`src/rtl/pc_run_ctrl.sv`:
```
// Run/halt controller that gates CPU advance on PC limit, breakpoints, step budget and stop/clear requests.
// Optional macro PC_RUN_CTRL_BP_EN builds the NUM_BP breakpoint comparators; undefined leaves bp ports unused.
//
// state | meaning
// IDLE  | after reset or clear; waits for start_i
// RUN   | CPU may advance (run_en_o gated by hit checks)
// HALT  | stopped; halt_cause_o holds the reason until start_i or clr_i

module pc_run_ctrl #(
   parameter int PC_W   = 32,
   parameter int NUM_BP = 4,
   parameter int STEP_W = 16
) (
   input  logic                   clk_i,
   input  logic                   rst_i,
   input  logic                   start_i,
   input  logic                   stop_i,
   input  logic                   clr_i,
   input  logic [1:0]             mode_i,
   input  logic [STEP_W-1:0]      step_cnt_i,
   input  logic [PC_W-1:0]        limit_i,
   input  logic [PC_W-1:0]        pc_i,
   input  logic [NUM_BP*PC_W-1:0] bp_addr_i,
   input  logic [NUM_BP-1:0]      bp_en_i,
   output logic                   run_en_o,
   output logic                   pc_clr_o,
   output logic [1:0]             state_o,
   output logic [2:0]             halt_cause_o,
   output logic [31:0]            retired_o
);

   typedef enum logic [1:0] {
      ST_IDLE = 2'b00,
      ST_RUN  = 2'b01,
      ST_HALT = 2'b10
   } state_t;

   localparam logic [2:0] CAUSE_NONE  = 3'd0;
   localparam logic [2:0] CAUSE_LIMIT = 3'd1;
   localparam logic [2:0] CAUSE_BP    = 3'd2;
   localparam logic [2:0] CAUSE_STEP  = 3'd3;
   localparam logic [2:0] CAUSE_BUDGET = 3'd4;
   localparam logic [2:0] CAUSE_STOP  = 3'd5;

   localparam logic [1:0] MODE_STEP    = 2'b01;
   localparam logic [1:0] MODE_COUNTED = 2'b10;

   state_t              r_state;
   logic [2:0]          r_cause;
   logic [31:0]         r_retired;
   logic [STEP_W-1:0]   r_remaining;
   logic                r_bud_en;
   logic                r_bud_step;
   logic                r_bp_mask;
   logic                r_pc_clr;
   logic                r_clr_q;

   logic                w_limit_hit;
   logic                w_bp_hit;
   logic                w_bp_act;
   logic                w_run_en;
   logic                w_bud_last;
   logic                w_unused_limit;

   assign w_limit_hit    = (pc_i[PC_W-1:2] == limit_i[PC_W-3:0]);
   assign w_unused_limit = ^limit_i[PC_W-1:PC_W-2];

`ifdef PC_RUN_CTRL_BP_EN
   logic [NUM_BP-1:0] w_bp_match;

   for (genvar k = 0; k < NUM_BP; k++) begin : g_bp
      assign w_bp_match[k] = bp_en_i[k] && (bp_addr_i[k*PC_W +: PC_W] == pc_i);
   end

   assign w_bp_hit = |w_bp_match;
`else
   logic w_unused_bp;

   assign w_bp_hit    = 1'b0;
   assign w_unused_bp = ^{bp_addr_i, bp_en_i};
`endif

   // The first RUN cycle ignores breakpoints so a resume executes the halting PC.
   assign w_bp_act   = w_bp_hit && !r_bp_mask;
   assign w_run_en   = (r_state == ST_RUN) && !w_limit_hit && !w_bp_act && !stop_i && !clr_i;
   assign w_bud_last = r_bud_en && (r_remaining == STEP_W'(1));

   always_ff @(posedge clk_i or posedge rst_i) begin
      if (rst_i) begin
         r_state     <= ST_IDLE;
         r_cause     <= CAUSE_NONE;
         r_retired   <= '0;
         r_remaining <= '0;
         r_bud_en    <= 1'b0;
         r_bud_step  <= 1'b0;
         r_bp_mask   <= 1'b1;
         r_pc_clr    <= 1'b0;
         r_clr_q     <= 1'b0;
      end else begin
         r_clr_q  <= clr_i;
         r_pc_clr <= clr_i && !r_clr_q;

         if (w_run_en && (r_retired != 32'hFFFF_FFFF)) begin
            r_retired <= r_retired + 32'd1;
         end

         if (clr_i) begin
            r_state     <= ST_IDLE;
            r_cause     <= CAUSE_NONE;
            r_retired   <= '0;
            r_remaining <= '0;
            r_bud_en    <= 1'b0;
            r_bp_mask   <= 1'b1;
         end else if (stop_i) begin
            if (r_state != ST_HALT) begin
               r_state <= ST_HALT;
               r_cause <= CAUSE_STOP;
            end
         end else if (start_i && (r_state != ST_RUN)) begin
            r_bp_mask <= 1'b1;
            r_cause   <= CAUSE_NONE;
            if (mode_i == MODE_COUNTED) begin
               r_bud_en    <= 1'b1;
               r_bud_step  <= 1'b0;
               r_remaining <= step_cnt_i;
               if (step_cnt_i == '0) begin
                  r_state <= ST_HALT;
                  r_cause <= CAUSE_BUDGET;
               end else begin
                  r_state <= ST_RUN;
               end
            end else if (mode_i == MODE_STEP) begin
               r_bud_en    <= 1'b1;
               r_bud_step  <= 1'b1;
               r_remaining <= STEP_W'(1);
               r_state     <= ST_RUN;
            end else begin
               r_bud_en    <= 1'b0;
               r_bud_step  <= 1'b0;
               r_remaining <= '0;
               r_state     <= ST_RUN;
            end
         end else if (r_state == ST_RUN) begin
            r_bp_mask <= 1'b0;
            if (w_limit_hit) begin
               r_state <= ST_HALT;
               r_cause <= CAUSE_LIMIT;
            end else if (w_bp_act) begin
               r_state <= ST_HALT;
               r_cause <= CAUSE_BP;
            end else if (w_run_en && r_bud_en) begin
               r_remaining <= r_remaining - STEP_W'(1);
               if (w_bud_last) begin
                  r_state <= ST_HALT;
                  r_cause <= r_bud_step ? CAUSE_STEP : CAUSE_BUDGET;
               end
            end
         end
      end
   end

   assign run_en_o     = w_run_en;
   assign pc_clr_o     = r_pc_clr;
   assign state_o      = r_state;
   assign halt_cause_o = r_cause;
   assign retired_o    = r_retired;

endmodule

```
`config.mk`:
```
export PLATFORM = asap7
export DESIGN_NAME = pc_run_ctrl
export DESIGN_NICKNAME = d
export VERILOG_FILES = /design/src/rtl/pc_run_ctrl.sv
export SDC_FILE = /design/constraint.sdc
export NUM_CORES = 1
export LEC_CHECK = 0
export ABC_AREA = 1
export BUFFER_PORTS_ARGS = -buffer_cell BUFx4_ASAP7_75t_R
export CORE_MARGIN = 1
export CORE_UTILIZATION = 50
export CORNER = TC
export CTS_CLUSTER_DIAMETER = 5
export DETAILED_ROUTE_END_ITERATION = 12
export GPL_ROUTABILITY_DRIVEN = 0
export PLACE_DENSITY = 0.92
export SETUP_SLACK_MARGIN = 20.0
export SYNTH_ARGS = -nofsm -noshare
export SYNTH_HDL_FRONTEND = slang
export SYNTH_SLANG_ARGS = --single-unit
```
`constraint.sdc`:
```
# times in ps, capacitances in fF
create_clock -name clk_i -period 585 [get_ports clk_i]
set_input_delay 117 -clock clk_i [delete_from_list [all_inputs] [get_ports clk_i]]
set_output_delay 117 -clock clk_i [all_outputs]
set_load 0.5 [all_outputs]
```
==> impl_results.md, run 1 <==
- Synth Instances: 608
- IR drop worst, VDD: 1180 uV
- Max Freq: 2310 MHz
- Vias per inst: 6.31
- Combinational cell fraction of total power: 37.5%
- CP Data Required Time: ~470 ps
- Pre-antenna DRT Iters: 4
- Ys flop type: DFFASRHQNx1
- Arrival @ worst endpoint: 315 ps
- I/O pin count: 258
- Sequential power share: 28.8%
- Die H: 14.2 um
- CP Launch Type: input pin
- Lkg Pwr: approximately 74 nW
- Clock-pin slew on the worst setup and hold paths: 20 ps
- Num CTS Buffers: 9
- Worst-Skew Late Latency: 62 ps
- First-pass GRT wire length: 2370 um
- DIE AREA: 203 sq um
- Min-delay worst type: reg2reg
- Final Setup Violations: 0
- CTS H-tree depth: 3
- Worst slew pin tran: 200 ps
- Total power draw: roughly 0.00032 W
- Root buf cell: BUFx4
- Critical path type: in2out
- Final ANT Viol Nets: 0
- CP Max Fanout: 19
- Post-CTS setup buffers: 0
- RR Endpoint: retired_o[6]
- Drt wl/cell: about 1.6 um
- Max-slew violation count: 0
- Final Hold Vio Count: 0
- Switching pwr: 0.000112 W
- Layout cell share with drive strength beyond 1: 28.4%
- Hold Path Sink: retired_o[16]
- # port buffers: approximately 120
- Register area share after synthesis: about 29%
- Tcrit/Tclk final: 73.9%
- Power Internal: 0.000208 W
- Path depth of the worst reg2reg path: 10
- Final #Nets: between 1,000 and 1,500
- FP Rows: 45
- Power Dens Cells: ~3400 nW/um^2
- CTS sink count: 57
- RSZ-0062 raised after global routing: no
- Crit. End Element: output pin
- Hold path cells: 1
- Area grow syn2layout: 24.5%
- Slew margin rel.: 37.6%
- Crit path launch: clr_i
- Ant. Diodes: 0
- GR Overflow Total: 0
- Via count: 5,525
- Max-Cap Viols: 0
- Footprint of the multi-input gates: roughly 48 sq um
- Pin count of the biggest net entering global routing: slightly below 60
- Hpwl dp: around 1200 um
- Commonest non-fill, non-tap cell in the layout: BUFx4
- Flops & latches, synth: 57
- Reg area: 21.6 sq um
- Detailed Route WL: 1440 um
- Skew final: 3.48 ps
- Sw Ratio: 34.9%
- Clk pwr share: 33.7%
- # hold bufs at CTS: 0
- Ys Warns: 1
- CTS tree: done
- Core area: roughly 150 sq um
- Synthesized area: around 75 sq um
- Vias in the first global route: 5,220
- Total global-route track usage: ~9.1%
- Starting density of the core: 50.5%
- Synth cell types: 32
- DR DRC count: 0
- Most frequent cells in the layout: BUFx4, NAND2x1, INVx1
- Die W: 14.2 um
- FF-to-FF setup slack: 186 ps
- Source of the worst hold timing path: retired_o[16]
- Synth async-reset ratio: between 90% and 100%
- Worst R2R Start: retired_o[1]
- First DRT Iteration DRCs: roughly 120
- Setup tns final: 0 ps
- Status: complete, no violations
- Post-CTS resize count: 0
- Synth Area per Inst: around 0.12 sq um
- Clk buf depth: 2
- Layout filler cell count: 763
- Clock period minus worst slack: 432 ps
[logic make-up (layout without fill, tap and decap cells)]
kind of cell	Yosys count	in the layout	share of synthesized area [%]
AOI/OAI and AO/OA	114	114	16.6
DFF	57	57	28.9
and+or+nand+nor	279	279	34.5
buffers and inverters	98	220	6.82
other	1	57	0.0585
xor gates and xnor gates	59	59	13.1
[per-stage QoR]
step / hold slack, ps / area (sq um) / utilization, % / cells / setup slack [ps]
4_1_cts: 56.2 / 93.2 / 62.8 / 876 / 151
3_5_place_dp: 56.6 / 91.1 / 61.4 / 861 / 137
2_1_floorplan: 54.8 / 77.3 / - / 664 / 220
5_1_grt: 58.2 / 93.2 / 62.8 / 876 / 144
6_report: 55.6 / 93.2 / 62.8 / 876 / 153
3_3_place_gp: 56.2 / 91.1 / 61.4 / 861 / 142
[cells in the mapped netlist, types with 2 or more instances]
master | instances | area [sq um]
NAND2x1 | 103 | 9.01
INVx1 | 73 | 3.19
NOR2x1 | 68 | 5.95
DFFASRHQNx1 | 57 | 21.6
OAI21x1 | 50 | 5.83
AND3x1 | 36 | 3.15
XOR2x2 | 32 | 5.13
AO21x1 | 31 | 2.71
AND2x2 | 27 | 2.36
XNOR2x1 | 24 | 4.20
AOI21x1 | 18 | 2.10
OR3x1 | 16 | 1.40
BUFx2 | 9 | 0.656
NAND3x1 | 9 | 1.44
BUFx3 | 8 | 0.700
INVx2 | 7 | 0.408
OA21x2 | 6 | 0.612
AND4x1 | 5 | 0.510
AO32x1 | 5 | 0.583
OR4x1 | 5 | 0.510
NOR3x1 | 3 | 0.481
OAI22x1 | 3 | 0.437
NAND2x2 | 2 | 0.292
OR2x2 | 2 | 0.175
XNOR2x2 | 2 | 0.321
[metal layers]
metal  track usage (%)  share of wire, %  wire, um  up-vias
M7                   0                 0         0        -
M6                   0                 0         0        0
M5                2.21               3.7        53        0
M4                4.59                15       213       56
M3                17.9                48       688      332
M2                19.8                34       486     2947
M1                   -                 -         -     2190
[final cells by class]
cell class	instances	area share (%)
Clock buffer	15	2.21
Inverter	80	3.88
Multi-Input combinational cell	452	51.6
Sequential cell	57	23.2
Tap cell	90	2.82
Tie cell	57	2.68
Timing Repair Buffer	125	13.6
[power by group through the flow]
stage	Combinational (W)	Sequential, W	Clock [W]
3_5_place_dp	0.000120	0.0000941	0
5_1_grt	0.000126	0.0000929	0.000113
6_report	0.000120	0.0000921	0.000108
3_3_place_gp	0.000119	0.0000940	0
2_1_floorplan	0.0000939	0.0000921	0
4_1_cts	0.000120	0.0000921	0.000109
[worst max path at each step]
stage,end,cells after the start,slack [ps]
4_1_cts,run_en_o,7,151
3_3_place_gp,r_remaining[14],11,142
3_5_place_dp,r_remaining[14],11,137
5_1_grt,run_en_o,7,144
6_report,run_en_o,6,153
2_1_floorplan,r_remaining[13],10,220
[state kept, by name, indices dropped and copies added, names as in the netlist]
register and flops:
retired_o 32, state_o 2, halt_cause_o 3, pc_clr_o 1, r_clr_q 1, r_bud_step 1
r_remaining 16, r_bud_en 1
[critical path, stage by stage]
cell and delay (ps):
BUFx4 38, NOR2x1 24, AND3x1 34, INVx1 13, AOI21x1 40, BUFx4 42
Power figures use the tool's default switching activity.
==> inputs of run 2 (changes only) <==
- CORE_UTILIZATION: 50 -> 45
- PLACE_DENSITY: 0.92 -> 0.88
- clock period: 585 -> 390 ps (I/O delays scaled with it)
==> impl_results.md, run 2 (synthesis results as in run 1) <==
- Hpwl dp: 1220 um (+3.4%)
- CTS tree: done
- Critical path type: reg2out
- Vias per inst: 6.21 (-1.6%)
- Final #Nets: 1,014 (+1.3%)
- Core area: 163 sq um (+10%)
- Max-Cap Viols: 0 (unchanged)
- Max Freq: roughly 2800 MHz
- DR DRC count: 0 (unchanged)
- Ant. Diodes: 0 (unchanged)
- CP Data Required Time: 312 ps (-156 ps)
- Root buf cell: BUFx4
- FF-to-FF setup slack: 39 ps (-147 ps)
- Total global-route track usage: 8.37% (-0.71 points)
- Die W: 14.9 um (+4.6%)
- Clock period minus worst slack: 354 ps
- FP Rows: 47 (+4.4%)
- RSZ-0062 raised after global routing: no
- Placed cell areas: 92.4 sq um (+1.4%)
- Reg area: 21.6 sq um (unchanged)
- Lkg Pwr: 76.2 nW (+3.2%)
- First-pass GRT wire length: 2440 um (+3.2%)
- Status: complete, no violations
- Detailed Route WL: 1470 um (+2.0%)
- Most crowded layer after global routing: M2
- Final Setup Violations: 0 (unchanged)
- Fin util: 58.0% (-4.8 points)
- Pre-antenna DRT Iters: 4 (unchanged)
- CP Launch Type: register
- Clk buf depth: 2 (unchanged)
- CTS sink count: 57 (unchanged)
- Grt M4 use: 4.23% (-0.36 points)
- Area grow syn2layout: 26.5%
- Layout filler cell count: 847 (+11%)
- Via count: 5,550 (+0.45%)
- Most frequent cells in the layout: BUFx4, NAND2x1, INVx1
- GR Overflow Total: 0 (unchanged)
- Pin count of the biggest net entering global routing: 32 (-45%)
- CTS H-tree depth: 3 (unchanged)
- DIE AREA: 222 sq um (+9.5%)
- I/O pin count: 258 (unchanged)
- Layout cell share with drive strength beyond 1: 29.8% (+1.4 points)
- Crit. End Element: output pin
- First DRT Iteration DRCs: 90 (-22%)
- # port buffers: 121 (unchanged)
- Cell area after layout: 94.7 sq um (+1.6%)
- Skew final: 3.66 ps (+0.178 ps)
- Final ANT Viol Nets: 0 (unchanged)
- M3 usage: 16.3% (-1.6 points)
- Arrival @ worst endpoint: 276 ps (-40 ps)
- Die H: 14.9 um (+4.6%)
- Footprint of the multi-input gates: 48.1 sq um (about the same)
- Clock-pin slew on the worst setup and hold paths: 19 ps (about the same)
- Drt wl/cell: 1.65 um (about the same)
- Min-delay worst type: in2reg
- M2 usage: 18.3% (-1.5 points)
- Slew margin rel.: 53.5% (+16 points)
- Setup tns final: 0 ps (unchanged)
- Vias in the first global route: 5,350 (+2.5%)
- Tcrit/Tclk final: roughly nine tenths
- IR drop worst, VDD: 1680 uV (+42%)
- Worst-Skew Late Latency: 63 ps (about the same)
- Starting density of the core: 45.9% (-4.6 points)
- # hold bufs at CTS: 0 (unchanged)
- Num CTS Buffers: 9 (unchanged)
- Largest register FFs: 32 (unchanged)
- Worst slew pin tran: 149 ps (-50.7 ps)
- Final Hold Vio Count: 0 (unchanged)
- CP Max Fanout: 4 (-15)
- Power Dens Cells: 5070 nW/um^2 (+48%)
- Max-slew violation count: 0 (unchanged)
- Commonest non-fill, non-tap cell in the layout: BUFx4
==> run 2: power by group <==
part / leakage, nW / total (W) / internal, W / switching, W
clock: 2.61 / 0.000158 / 0.0000952 / 0.0000628
sequential: 8.45 / 0.000137 / 0.000123 / 0.0000140
combinational: 65.2 / 0.000185 / 0.0000937 / 0.0000915
total: 76.2 / 0.000480 / 0.000312 / 0.000168
==> run 2: through the flow <==
step / setup slack (ps) / power [W] / std cells / hold slack, ps
3_3_place_gp: 35.1 / 0.000323 / 876 / 56.3
2_1_floorplan: 38.6 / 0.000279 / 664 / 54.8
5_1_grt: 24.0 / 0.000498 / 894 / 43.6
4_1_cts: 25.1 / 0.000482 / 892 / 44.3
3_5_place_dp: 33.4 / 0.000325 / 876 / 56.6
6_report: 36.5 / 0.000480 / 894 / 46.6
==> run 2: layout make-up <==
type	instances	share of cell area, %
Timing Repair Buffer	138	14.9
Clock buffer	16	2.14
Tap cell	94	2.90
Tie cell	57	2.63
Sequential cell	57	22.8
Inverter	80	3.82
Multi-Input combinational cell	452	50.8
==> run 2: layer usage <==
layer,wire length [um],vias up
M6,0,0
M5,55,0
M1,-,2218
M3,699,334
M7,0,-
M4,182,56
M2,533,2942
==> run 2: worst max-delay path, stage by stage, from the launching register on <==
cell	delay, ps
DFFASRHQNx1	70
INVx1	19
AND3x1	32
INVx1	13
AOI21x1	22
BUFx3	29
BUFx4	27
==> run 2: final timing paths <==
path | cells past startpoint | endpoint | startpoint
worst max-delay path | 6 | run_en_o | state_o[0]
worst min-delay path | 3 | r_remaining[13] | step_cnt_i[13]
worst max register to register | 10 | retired_o[5] | retired_o[1]
worst min register to register | 1 | retired_o[16] | retired_o[16]
max in group asynchronous | 3 | retired_o[22] | rst_i
min in group asynchronous | 2 | state_o[1] | rst_i
==> run 2: what timing repair did <==
item	CTS	global route
setup endpoints to repair	0	2
setup buffers	0	2
resized for setup	0	2
==> inputs of run 3 (changes only) <==
==> constraint.sdc (replaced) <==
# times in ps, capacitances in fF
create_clock -name clk_i -period 390 [get_ports clk_i]
set_input_delay 19.5 -clock clk_i [delete_from_list [all_inputs] [get_ports clk_i]]
set_output_delay 19.5 -clock clk_i [all_outputs]
set_load 0.5 [all_outputs]
==> impl_results.md, run 3 (synthesis results as in run 1) <==
- DIE AREA: 222 sq um (unchanged)
- First DRT Iteration DRCs: 70 (-22%)
- Lkg Pwr: 75.2 nW (-1.3%)
- Power Internal: 0.000299 W (-4.0%)
- Die W: 14.9 um (unchanged)
- Core area: 163 sq um (unchanged)
- Arrival @ worst endpoint: 402 ps (+126 ps)
- Via count: 5,617 (+1.2%)
- Hpwl dp: 1220 um (+0.52%)
- Ant. Diodes: 0 (unchanged)
- Max-slew violation count: 0 (unchanged)
- Crit. End Element: register
- I/O pin count: 258 (unchanged)
- CP Max Fanout: 30 (+26)
- CTS H-tree depth: 3 (unchanged)
- Vias per inst: 6.26 (+0.87%)
- Die H: 14.9 um (unchanged)
- Crit path launch: retired_o[2]
- Worst R2R Start: retired_o[2]
- Worst-Skew Late Latency: 63 ps (about the same)
- Setup tns final: 0 ps (unchanged)
- Most crowded layer after global routing: M2
- Total power draw: 0.000469 W (-2.3%)
- First-pass GRT wire length: 2470 um (+1.0%)
- Detailed Route WL: 1510 um (+2.9%)
- M2 usage: 18.1% (-0.16 points)
- Pre-antenna DRT Iters: 6 (+2)
- Clock-pin slew on the worst setup and hold paths: 21 ps (+2 ps)
- Commonest non-fill, non-tap cell in the layout: BUFx4
- Final ANT Viol Nets: 0 (unchanged)
- Slew margin rel.: 44.0% (-9.4 points)
- Drt wl/cell: 1.69 um (+2.5%)
- Combinational cell fraction of total power: 39.6% (+1.0 points)
- Fin util: 57.9% (-0.12 points)
- Clk pwr share: 31.2% (-1.7 points)
- Area grow syn2layout: 26.3%
- DP Cell Count: 871 (-0.57%)
- CTS sink count: 57 (unchanged)
- FF-to-FF setup slack: 31 ps (-9 ps)
- Largest register FFs: 32 (unchanged)
- Sequential power share: 29.2% (+0.7 points)
- CP Launch Type: register
- RR Endpoint: retired_o[6]
- Final cell count without fillers: 897 (+0.34%)
- Starting density of the core: 45.9% (unchanged)
- Path depth of the worst reg2reg path: 10 (unchanged)
- Final #Nets: 1,017 (+0.30%)
- Num CTS Buffers: 9 (unchanged)
- Tcrit/Tclk final: 92.2% (+1.5 points)
- Layout cell share with drive strength beyond 1: 29.8% (about the same)
- RSZ-0062 raised after global routing: yes
- CP Data Required Time: 432 ps (+120 ps)
- Final Hold Vio Count: 0 (unchanged)
- Vias in the first global route: 5,398 (+0.90%)
- Worst slew pin tran: 179 ps (+30.2 ps)
- Worst setup path end: retired_o[6]
- Post-CTS setup buffers: 0 (unchanged)
- Root buf cell: BUFx4
- Final Setup Violations: 0 (unchanged)
- Grt M4 use: 4.09% (-0.14 points)
- Switching pwr: 0.000170 W (+0.87%)
- Most frequent cells in the layout: BUFx4, NAND2x1, INVx1
- FP Rows: 47 (unchanged)
- Clk buf depth: 2 (unchanged)
- Max-Cap Viols: 0 (unchanged)
- Critical path type: reg2reg
- Sw Ratio: 36.2% (+1.1 points)
- CTS tree: done
- GR Overflow Total: 0 (unchanged)
- DR DRC count: 0 (unchanged)
- Status: complete, no violations
- Min-delay worst type: in2async
- Pin count of the biggest net entering global routing: 39 (+22%)
- # port buffers: 121 (unchanged)
- IR drop worst, VDD: 1450 uV (-14%)
- Power Dens Cells: 4970 nW/um^2 (-2.1%)
- M3 usage: 16.9% (+0.68 points)
- Layout filler cell count: 851 (+0.47%)
- Clock period minus worst slack: 359 ps (+5.97 ps)
- Skew final: 4.20 ps (+0.546 ps)
- Max Freq: 2780 MHz (-1.7%)
- Total global-route track usage: 8.48% (+0.10 points)
-- run 3: worst min-delay path by stage --
stage / start / to / slack, ps / cells after the start
2_1_floorplan: clr_i / r_clr_q / 9 / 0
3_5_place_dp: clr_i / r_clr_q / 42 / 1
3_3_place_gp: clr_i / r_clr_q / 42 / 1
6_report: rst_i / r_remaining[14] / 4 / 2
4_1_cts: step_cnt_i[14] / r_remaining[14] / 2 / 4
5_1_grt: step_cnt_i[14] / r_remaining[14] / 0.5 / 4
-- run 3: power by group through the flow --
stage	Clock (W)	Combinational (W)	Sequential [W]
3_5_place_dp	0	0.000183	0.000140
6_report	0.000146	0.000186	0.000137
2_1_floorplan	0	0.000141	0.000138
4_1_cts	0.000148	0.000185	0.000137
3_3_place_gp	0	0.000181	0.000140
5_1_grt	0.000154	0.000194	0.000138
-- run 3: area by class of cell --
| type | instances | area, sq um | area share (%) |
|---|---|---|---|
| Clock buffer | 15 | 1.79 | 1.90 |
| Clock inverter | 1 | 0.0729 | 0.0772 |
| Inverter | 80 | 3.62 | 3.83 |
| Multi-Input combinational cell | 453 | 48.2 | 51.0 |
| Sequential cell | 57 | 21.6 | 22.9 |
| Tap cell | 94 | 2.74 | 2.90 |
| Tie cell | 57 | 2.49 | 2.64 |
| Timing Repair Buffer | 140 | 14.0 | 14.8 |
-- run 3: layer usage --
metal  share of wire (%)  wire length [um]
M2                    34               517
M6                     0                 0
M7                     0                 0
M3                    49               747
M5                   3.6                54
M4                    13               194
-- run 3: worst max-delay path, cell delays in order, from the launching register on --
cell         delay, ps
DFFASRHQNx1         76
INVx2               21
AND3x2              38
AND3x1              42
NAND2x1             17
NOR2x1              29
NAND3x1             17
AOI21x1             19
BUFx10              36
NAND2x1             19
OAI21x1             10
-- run 3: timing repair --
item                                    CTS  global route
hold buffers                              9             0
gates resized for setup                   0             2
endpoints found under the hold margin    10             0
endpoints found under the setup margin    0            16
-- run 3: per-stage QoR --
step / hold WS, ps / setup WS (ps) / cell area, sq um
after global placement: 42.1 / 34.9 / 91.8
after global routing: 0.471 / 19.8 / 94.5
after floorplan: 9.12 / 38.6 / 77.3
after CTS: 1.59 / 30.7 / 94.3
final: 3.57 / 30.5 / 94.5
after detailed placement: 42.2 / 32.7 / 91.8
